**src/rtl/rename_regfile_pkg.sv**
```systemverilog
// rename_regfile_pkg: shared sizing constants and types for the rename
// register file slice.
//   DEF_ROB_WIDTH_BIT - default rename tag width (32-entry ROB)
//   DEF_XLEN          - default register data width
//   DEF_NREG          - default architectural register count
//   REG_ID_W          - architectural register index width
//   REG_ZERO          - index of the hardwired-zero register x0
package rename_regfile_pkg;

  localparam int unsigned DEF_ROB_WIDTH_BIT = 5;
  localparam int unsigned DEF_XLEN          = 32;
  localparam int unsigned DEF_NREG          = 32;
  localparam int unsigned REG_ID_W          = 5;

  typedef logic [REG_ID_W-1:0] reg_id_t;

  localparam reg_id_t REG_ZERO = '0;

endpackage

```
**src/rtl/regfile_lookup.sv**
```systemverilog
// regfile_lookup: combinational operand resolution for one decoder source.
// Priority: not busy -> register value; (with REGFILE_CMT_BYPASS_EN) busy
// and committing this cycle with a matching tag -> commit value; otherwise
// forward whatever the ROB query port returns for the register's tag.
// Ports:
//   busy, reg_val, reg_tag       - state of the looked-up register
//   cmt_hit, cmt_val             - same-cycle matching commit (macro only)
//   rob_q_ready, rob_q_val       - ROB answer for rob_q_id
//   rob_q_id                     - tag sent to the ROB (0 when not busy)
//   op_ready, op_val, op_tag     - resolved operand
module regfile_lookup #(
  parameter int unsigned ROB_WIDTH_BIT = 5,
  parameter int unsigned XLEN          = 32
) (
  input  logic                     busy,
  input  logic [XLEN-1:0]          reg_val,
  input  logic [ROB_WIDTH_BIT-1:0] reg_tag,
`ifdef REGFILE_CMT_BYPASS_EN
  input  logic                     cmt_hit,
  input  logic [XLEN-1:0]          cmt_val,
`endif
  input  logic                     rob_q_ready,
  input  logic [XLEN-1:0]          rob_q_val,
  output logic [ROB_WIDTH_BIT-1:0] rob_q_id,
  output logic                     op_ready,
  output logic [XLEN-1:0]          op_val,
  output logic [ROB_WIDTH_BIT-1:0] op_tag
);

  // A committed register keeps its last tag; mask it so idle lookups
  // present tag 0 to the ROB and the decoder.
  assign rob_q_id = busy ? reg_tag : '0;
  assign op_tag   = busy ? reg_tag : '0;

  always_comb begin
    op_ready = 1'b1;
    op_val   = reg_val;
    if (busy) begin
`ifdef REGFILE_CMT_BYPASS_EN
      if (cmt_hit) begin
        op_ready = 1'b1;
        op_val   = cmt_val;
      end else begin
        op_ready = rob_q_ready;
        op_val   = rob_q_val;
      end
`else
      op_ready = rob_q_ready;
      op_val   = rob_q_val;
`endif
    end
  end

endmodule

```
**src/rtl/rename_regfile.sv**
```systemverilog
// rename_regfile: architectural register file with per-register rename tag
// and busy bit, sitting beside the reorder buffer.
// Optional macro REGFILE_CMT_BYPASS_EN forwards a same-cycle matching commit
// directly instead of through the ROB query port.
// Ports:
//   clk_in, rst_in (async, active-low), rdy_in (freeze), clear_in (flush)
//   cmt_reg_id/cmt_val/cmt_rob_id  - ROB commit port (reg 0 = none)
//   ren_reg_id/ren_rob_id          - newly dispatched rd and its ROB tail
//   dec_rs1/dec_rs2                - decoder source registers
//   rob_q1_*/rob_q2_*              - ROB rs1/rs2 query ports
//   op1_*/op2_*                    - resolved operands to the decoder
module rename_regfile
  import rename_regfile_pkg::*;
#(
  parameter int unsigned ROB_WIDTH_BIT = DEF_ROB_WIDTH_BIT,
  parameter int unsigned XLEN          = DEF_XLEN,
  parameter int unsigned NREG          = DEF_NREG
) (
  input  logic                     clk_in,
  input  logic                     rst_in,
  input  logic                     rdy_in,
  input  logic                     clear_in,
  input  logic [REG_ID_W-1:0]      cmt_reg_id,
  input  logic [XLEN-1:0]          cmt_val,
  input  logic [ROB_WIDTH_BIT-1:0] cmt_rob_id,
  input  logic [REG_ID_W-1:0]      ren_reg_id,
  input  logic [ROB_WIDTH_BIT-1:0] ren_rob_id,
  input  logic [REG_ID_W-1:0]      dec_rs1,
  input  logic [REG_ID_W-1:0]      dec_rs2,
  output logic [ROB_WIDTH_BIT-1:0] rob_q1_id,
  input  logic                     rob_q1_ready,
  input  logic [XLEN-1:0]          rob_q1_val,
  output logic [ROB_WIDTH_BIT-1:0] rob_q2_id,
  input  logic                     rob_q2_ready,
  input  logic [XLEN-1:0]          rob_q2_val,
  output logic                     op1_ready,
  output logic [XLEN-1:0]          op1_val,
  output logic [ROB_WIDTH_BIT-1:0] op1_tag,
  output logic                     op2_ready,
  output logic [XLEN-1:0]          op2_val,
  output logic [ROB_WIDTH_BIT-1:0] op2_tag
);

  logic [XLEN-1:0]          val_q [NREG];
  logic [ROB_WIDTH_BIT-1:0] tag_q [NREG];
  logic [NREG-1:0]          busy_q;

  logic cmt_en;
  logic ren_en;

  assign cmt_en = (cmt_reg_id != REG_ZERO);
  assign ren_en = (ren_reg_id != REG_ZERO);

  always_ff @(posedge clk_in or negedge rst_in) begin
    if (!rst_in) begin
      for (int unsigned i = 0; i < NREG; i++) begin
        val_q[i] <= '0;
        tag_q[i] <= '0;
      end
      busy_q <= '0;
    end else if (rdy_in) begin
      if (cmt_en)
        val_q[cmt_reg_id] <= cmt_val;
      if (clear_in) begin
        for (int unsigned i = 0; i < NREG; i++)
          tag_q[i] <= '0;
        busy_q <= '0;
      end else begin
        // A stale commit (register re-renamed since) leaves busy alone.
        if (cmt_en && (tag_q[cmt_reg_id] == cmt_rob_id) && (cmt_reg_id != ren_reg_id))
          busy_q[cmt_reg_id] <= 1'b0;
        if (ren_en) begin
          tag_q[ren_reg_id]  <= ren_rob_id;
          busy_q[ren_reg_id] <= 1'b1;
        end
      end
    end
  end

`ifdef REGFILE_CMT_BYPASS_EN
  logic cmt_hit1;
  logic cmt_hit2;

  assign cmt_hit1 = cmt_en && (cmt_reg_id == dec_rs1) && (tag_q[dec_rs1] == cmt_rob_id);
  assign cmt_hit2 = cmt_en && (cmt_reg_id == dec_rs2) && (tag_q[dec_rs2] == cmt_rob_id);
`endif

  regfile_lookup #(
    .ROB_WIDTH_BIT (ROB_WIDTH_BIT),
    .XLEN          (XLEN)
  ) u_lookup1 (
    .busy        (busy_q[dec_rs1]),
    .reg_val     (val_q[dec_rs1]),
    .reg_tag     (tag_q[dec_rs1]),
`ifdef REGFILE_CMT_BYPASS_EN
    .cmt_hit     (cmt_hit1),
    .cmt_val     (cmt_val),
`endif
    .rob_q_ready (rob_q1_ready),
    .rob_q_val   (rob_q1_val),
    .rob_q_id    (rob_q1_id),
    .op_ready    (op1_ready),
    .op_val      (op1_val),
    .op_tag      (op1_tag)
  );

  regfile_lookup #(
    .ROB_WIDTH_BIT (ROB_WIDTH_BIT),
    .XLEN          (XLEN)
  ) u_lookup2 (
    .busy        (busy_q[dec_rs2]),
    .reg_val     (val_q[dec_rs2]),
    .reg_tag     (tag_q[dec_rs2]),
`ifdef REGFILE_CMT_BYPASS_EN
    .cmt_hit     (cmt_hit2),
    .cmt_val     (cmt_val),
`endif
    .rob_q_ready (rob_q2_ready),
    .rob_q_val   (rob_q2_val),
    .rob_q_id    (rob_q2_id),
    .op_ready    (op2_ready),
    .op_val      (op2_val),
    .op_tag      (op2_tag)
  );

endmodule
```
**config.mk**
```make
export PLATFORM = ihp-sg13g2
export DESIGN_NAME = rename_regfile
export DESIGN_NICKNAME = d
export VERILOG_FILES = /design/src/rtl/rename_regfile_pkg.sv /design/src/rtl/regfile_lookup.sv /design/src/rtl/rename_regfile.sv
export SDC_FILE = /design/constraint.sdc
export NUM_CORES = 2
export LEC_CHECK = 0
export BUFFER_PORTS_ARGS = -buffer_cell sg13g2_buf_2
export CORE_MARGIN = 20
export CORE_UTILIZATION = 35
export CTS_CLUSTER_SIZE = 5
export DETAILED_ROUTE_END_ITERATION = 16
export GPL_ROUTABILITY_DRIVEN = 0
export SYNTH_ARGS = -nofsm -noshare
export SYNTH_HDL_FRONTEND = slang
export SYNTH_SLANG_ARGS = --single-unit
```
**constraint.sdc**
```tcl
create_clock -name clk_in -period 1.7 [get_ports clk_in]
set_input_delay 0.17 -clock clk_in [delete_from_list [all_inputs] [get_ports clk_in]]
set_output_delay 0.17 -clock clk_in [all_outputs]
set_load 0.05 [all_outputs]
```
* Word level (Yosys, flattened, before mapping) *
Index checks and enable logic that the tools add are counted.

storage, ports and cells
  bits in registers = 1216
  input port bits = 132
  output and inout bits = 86
  word-level logic and storage cells = 139

operators by class
  $lt $le $gt $ge = 12
  equal/unequal tests = 2
  mux-type cells = 42
  bitwise gates (word level) = 7
  reductions and logical operators = 11

operators with widths
  cell                                                                           count
  1024-bit bitwise mux                                                           1
  32-bit two-way mux                                                             12
  32-bit binary-select mux with 5-bit select                                     2
  160-bit two-way mux                                                            2
  160-bit bitwise mux                                                            1
  32-bit demux with 5-bit select                                                 1
  5-bit binary-select mux with 5-bit select                                      3
  5-bit two-way mux                                                              9
  32-bit AND                                                                     1
  32-bit NOT                                                                     1
  32-bit bitwise OR                                                              1
  5-bit demux with 5-bit select                                                  1
  6-bit >= comparator (second input constant)                                    4
  5-bit by 6-bit less-than comparator with 1-bit output (second input constant)  4
  5-bit NOT with 6-bit output                                                    4
  6-bit by 1-bit less-than comparator with 1-bit output (second input constant)  2
  1-bit binary-select mux with 5-bit select                                      2
  1-bit demux with 5-bit select                                                  2
  5-bit by 1-bit >= comparator with 1-bit output (second input constant)         2
  5-bit nonzero test                                                             2
  1-bit logical AND                                                              6
  1-bit two-way mux                                                              6
  5-bit == test                                                                  1
  5-bit inequality test                                                          1
  other kinds (2)                                                                3

* Depth between registers and ports, before layout *
  depth after elaboration = 13
  gate-level depth with buffers = 14
  depth with buffers taken out = 8

* By module *
A second synthesis with hierarchy kept.

second synthesis, totals
  cell total of the unflattened synthesis = 4770
  area total of the unflattened synthesis = 121263.4 um^2

by module, submodules not included
  module          instances  cells an instance  area an instance (um^2)  seq. area each (um^2)
  rename_regfile  1          4676               119572.4                 58002.7
  regfile_lookup  2          47                 845.5                    0.0

* Worst setup path after synthesis *
OpenSTA, ideal clock, no wires.

  path kind = input port to output port
  from = input port dec_rs2[2]
  to = output port rob_q2_id[2]
  data arrival time = 1765 ps
  required time = 1530 ps
  path slack = -235 ps
  stages on the path = 9
  buffers on the path = 5
  path through = buf_4 -> buf_4 -> buf_4 -> buf_2 -> mux4_1 -> mux4_1 -> mux2_1 -> and2_1 -> buf_1

on the way
  longest elaborated chain between the ends = 5
  elaborated cells on any way between the ends = 7
  those cells by class = mux (6); bitwise (1)

RTL lines
  item                                                  RTL line               text
  from (decl)                                           rename_regfile.sv:29   input logic [REG_ID_W-1:0] dec_rs2,
  5-bit NOT with 6-bit output (not written as such)     rename_regfile.sv:113  .reg_tag (tag_q[dec_rs2]),
  5-bit binary-select mux with 5-bit select             rename_regfile.sv:113
  5-bit two-way mux (not written as such) (2 in a row)  rename_regfile.sv:113
  5-bit two-way mux *                                   n/a
  to (decl)                                             rename_regfile.sv:33   output logic [ROB_WIDTH_BIT-1:0] rob_q2_id,

Every way passes the cells marked *; elsewhere a longest branch is shown, timed or not. The select of a mux whose other input is x is not followed.

* Final worst setup path *
  from = register tag_q[89] (netlist bit)
  to = register tag_q[89] (netlist bit)

on the way
  longest elaborated chain between the ends = 3

RTL lines
  item                               RTL line              text
  from (decl)                        rename_regfile.sv:45  logic [ROB_WIDTH_BIT-1:0] tag_q [NREG];
  from (signal, indexed assignment)  rename_regfile.sv:73  tag_q[ren_reg_id] <= ren_rob_id;
  160-bit bitwise mux                rename_regfile.sv:73
  160-bit two-way mux                rename_regfile.sv:72  if (ren_en) begin
  160-bit two-way mux                rename_regfile.sv:64  if (clear_in) begin

No other way between the ends. The select of a mux whose other input is x is not followed.
A chain may end at the register's enable or synchronous reset.

==> impl_metrics.yaml <==
detailed_routing:
  dr_wl_metal3_um: 154600
  vias: 48259
  drcViolationCount: 0
  vias_per_cell: 7.657
  antenna_left: 0
  dr_wl_metal4_um: 11020
  drt_first_pass_iters: 5
  routed_wl_um: 323400
  wl_metal2_um: 157000
  routedWlPerCell_um: 51.31
  dr.first_iter.drc_count: 3193
clocking:
  h-tree-depth: 6
  cts_sinks: 1184
  cts_tree: "done"
  cts_made_buffers: 318
  cts-root-buf: "buf_16"
  clk_latency_ps: 430
  clockBufferDepth: 4
  clk_pin_slew_ps: 20
die:
  die_x_um: 629.8
  num_rows: 155
  die_h_um: 629.8
  io-pin-count: 218
  tapCellCount: 0
  initial_core_util_pct: 35.25
  core-area_sq_um: 345400
  dieArea_sq_um: 396600
grt:
  grt_usage_pct: 10.12
  grt_pass1_vias: 50801
  grt_max_degree: 17
  overflow: 0
  grt_pass1_wl_um: 453300
  antenna_found_initial: 6
flow_run:
  cap_viol_max_count: 0
sta:
  setup_violations: 102
  drv_fanout: 1
  grt_setup_unrepaired: "true"
  fin_crit_sh_pct: 119.2
  worst_slack_ps: -326.4
  timing.fmax_ghz: 0.4935
  period_needed_ps: 2026
  worst_slew_margin_rel_pct: 70.07
  worst_clock_skew_ps: 9.009
  whs_ps: 112.9
  drv_slew: 0
  finalHoldViolCount: 0
  tightest_slew_ps: 750.5
power:
  switching_share_pct: 18.90
  ir_drop_uv: 17220
  seqPwrFrac_pct: 46.8
  clkPwrFrac_pct: 40.7
  finalPower_w: 0.09864
  power.density_nw_per_um2: 637.6
  intPower_w: 0.07998
  combPwrFrac_pct: 12.6
  p_leak_nw: 13520
  switchingPower_w: 0.01865
layout:
  fin_cells: 6303
  area_growth_pct: 27.08
  layout-drive-gt1-share_pct: 22.48
  finalNetCount: 6416
synthesis:
  ys_ff_latch: 1184
  yosysSeqAreaShare_pct: 47.65
  syn_area_per_cell_sq_um: 24.86
  syn_inst: 4898
  yosysWarnings: 1
  netlist_area_sq_um: 121700
  synth-main-ff-cell: "dfrbpq_1"
  ys_types: 32
  syn_nets: 5030
placement:
  dpl.cell_count: 5879
  place_hpwl_um: 245400
  port_buffers: 217
critical_path:
  crit_type: "register to register"
  worst_path_max_delay_cell: "dfrbpq_2"
  end_kind: "register"
  cp.required_ps: 1990
  startpoint_type: "register"
  crit_top_cell: "buf_1"
  worstPathArrival_ps: 2320
  cp_cell_sequence: "buf_8 > buf_1 > buf_1 > buf_1 > buf_1 > buf_1 > buf_1 > buf_1 > buf_1 > buf_1 > buf_1 > buf_1 > buf_1 > buf_1 > buf_1 > buf_1 > buf_1 > buf_1 > buf_1 > buf_1 > buf_1 > buf_1 > nand2_1 > o21ai_1"
  cpPeakStageDelay_ps: 200
  cp_max_fo: 3
hold_path:
  hp-class: "input pin to register"
outcome:
  violations: "fanout limit, setup timing"
  status: "complete, but fails checks"
[power groups by stage]
stage                     clock network, W  logic [W]  registers [W]
after floorplan                          0    0.00836         0.0454
after global placement                   0     0.0118         0.0461
after detailed placement                 0     0.0120         0.0462
after CTS                           0.0400     0.0123         0.0460
after global routing                0.0413     0.0131         0.0465
final                               0.0401     0.0124         0.0461
[per-stage QoR]
step           setup WS, ps  area, sq um  util, %  setup TNS, ps
3_5_place_dp         -549.7       136900    39.63        -117300
3_3_place_gp         -477.5       136900    39.63        -101600
4_1_cts              -333.8       153700    44.50         -23410
6_report             -326.4       154700    44.80         -16250
2_1_floorplan         1.174       122400        -              0
5_1_grt              -492.8       154700    44.80         -30760
[cell type report]
type / instances / area, sq um
Antenna cell: 1 / 5.443
Multi-Input combinational cell: 2945 / 56840
Clock inverter: 1 / 5.443
Fill cell: 18564 / 190600
Sequential cell: 1184 / 58130
Clock buffer: 337 / 15290
Timing Repair Buffer: 1718 / 23800
Inverter: 117 / 636.9
[cell families after synthesis]
logic type                Yosys count  share of synthesized area, %
DFF                              1184                         47.65
and+or+nand+nor                   616                         4.197
buffers and inverters             769                         5.751
muxes                            1835                         38.43
AOI/OAI and AO/OA                 485                         3.867
xor gates and xnor gates            9                        0.1073
[layer usage]
metal	GRT usage [%]	share of wire (%)
Metal2	22.91	49
Metal3	17.73	48
Metal4	0.2371	3.4
Metal5	0.02788	0.24
[Yosys cell counts (5+ instances only)]
| master | n | area, sq um |
|---|---|---|
| a21oi_1 | 44 | 399.2 |
| a221oi_1 | 37 | 537.1 |
| a22oi_1 | 60 | 650.9 |
| and2_1 | 24 | 217.7 |
| buf_1 | 326 | 2366 |
| buf_16 | 11 | 499.0 |
| buf_2 | 227 | 2059 |
| buf_4 | 70 | 1016 |
| buf_8 | 18 | 424.6 |
| dfrbpq_1 | 1184 | 58000 |
| inv_1 | 117 | 636.9 |
| mux2_1 | 1159 | 21030 |
| mux4_1 | 676 | 25760 |
| nand2_1 | 280 | 2032 |
| nand2b_1 | 67 | 607.8 |
| nand3_1 | 82 | 743.9 |
| nand4_1 | 18 | 196.0 |
| nor2_1 | 70 | 508.0 |
| nor2b_1 | 39 | 353.8 |
| nor3_1 | 14 | 127.0 |
| nor4_2 | 7 | 152.4 |
| o21ai_1 | 344 | 3121 |
| or2_1 | 5 | 45.36 |
| xor2_1 | 6 | 87.09 |
[final timing paths]
check                                    from    endpoint  slack, ps  cells after the start
worst max-delay path                tag_q[89]   tag_q[89]       -330                     24
worst min-delay path            ren_rob_id[2]   tag_q[77]        110                      4
worst max register to register      tag_q[89]   tag_q[89]       -330                     24
worst min register to register      busy_q[0]   busy_q[0]        290                      1
max in group asynchronous              rst_in  val_q[392]        820                      6
min in group asynchronous              rst_in  tag_q[109]        230                      2
[cells in the final DEF, fill, tap and decap left out, types with 39 or more instances in the layout]
| master | Yosys | routed |
|---|---|---|
| buf_16 | 11 | 424 |
| buf_4 | 70 | 180 |
| buf_1 | 326 | 710 |
| nand2_1 | 280 | 268 |
| inv_1 | 117 | 118 |
| o21ai_1 | 344 | 344 |
| dfrbpq_2 | 0 | 69 |
| nor2_1 | 70 | 70 |
| nor2b_1 | 39 | 39 |
| buf_2 | 227 | 354 |
| dfrbpq_1 | 1184 | 1115 |
| nand2b_1 | 67 | 67 |
| a22oi_1 | 60 | 60 |
| a21oi_1 | 44 | 42 |
| mux4_1 | 676 | 676 |
| nand3_1 | 82 | 82 |
| buf_8 | 18 | 353 |
| mux2_1 | 1159 | 1158 |
[worst max-delay path: cells and delay by family (launching register included)]
family	cells	cell delay [ps]
AND/OR/NAND/NOR	1	50
buffers and inverters	22	1580
flip-flops	1	200
AO/OA/AOI/OAI	1	60
[registers in the layout (all words and copies together) (netlist names)]
| signal | flops |
|---|---|
| busy_q | 32 |
| tag_q | 160 |
| val_q | 992 |
[repair_timing]
action                                  in CTS  in global routing
resized for setup                          154                137
hold buffers                                34                  0
setup buffers                               15                 41
endpoints found under the setup margin     117                117
endpoints found under the hold margin      126                  0
pin swaps                                   21                 41
cloned                                       0                  0
No activity file was read; power rests on OpenSTA's default activity.
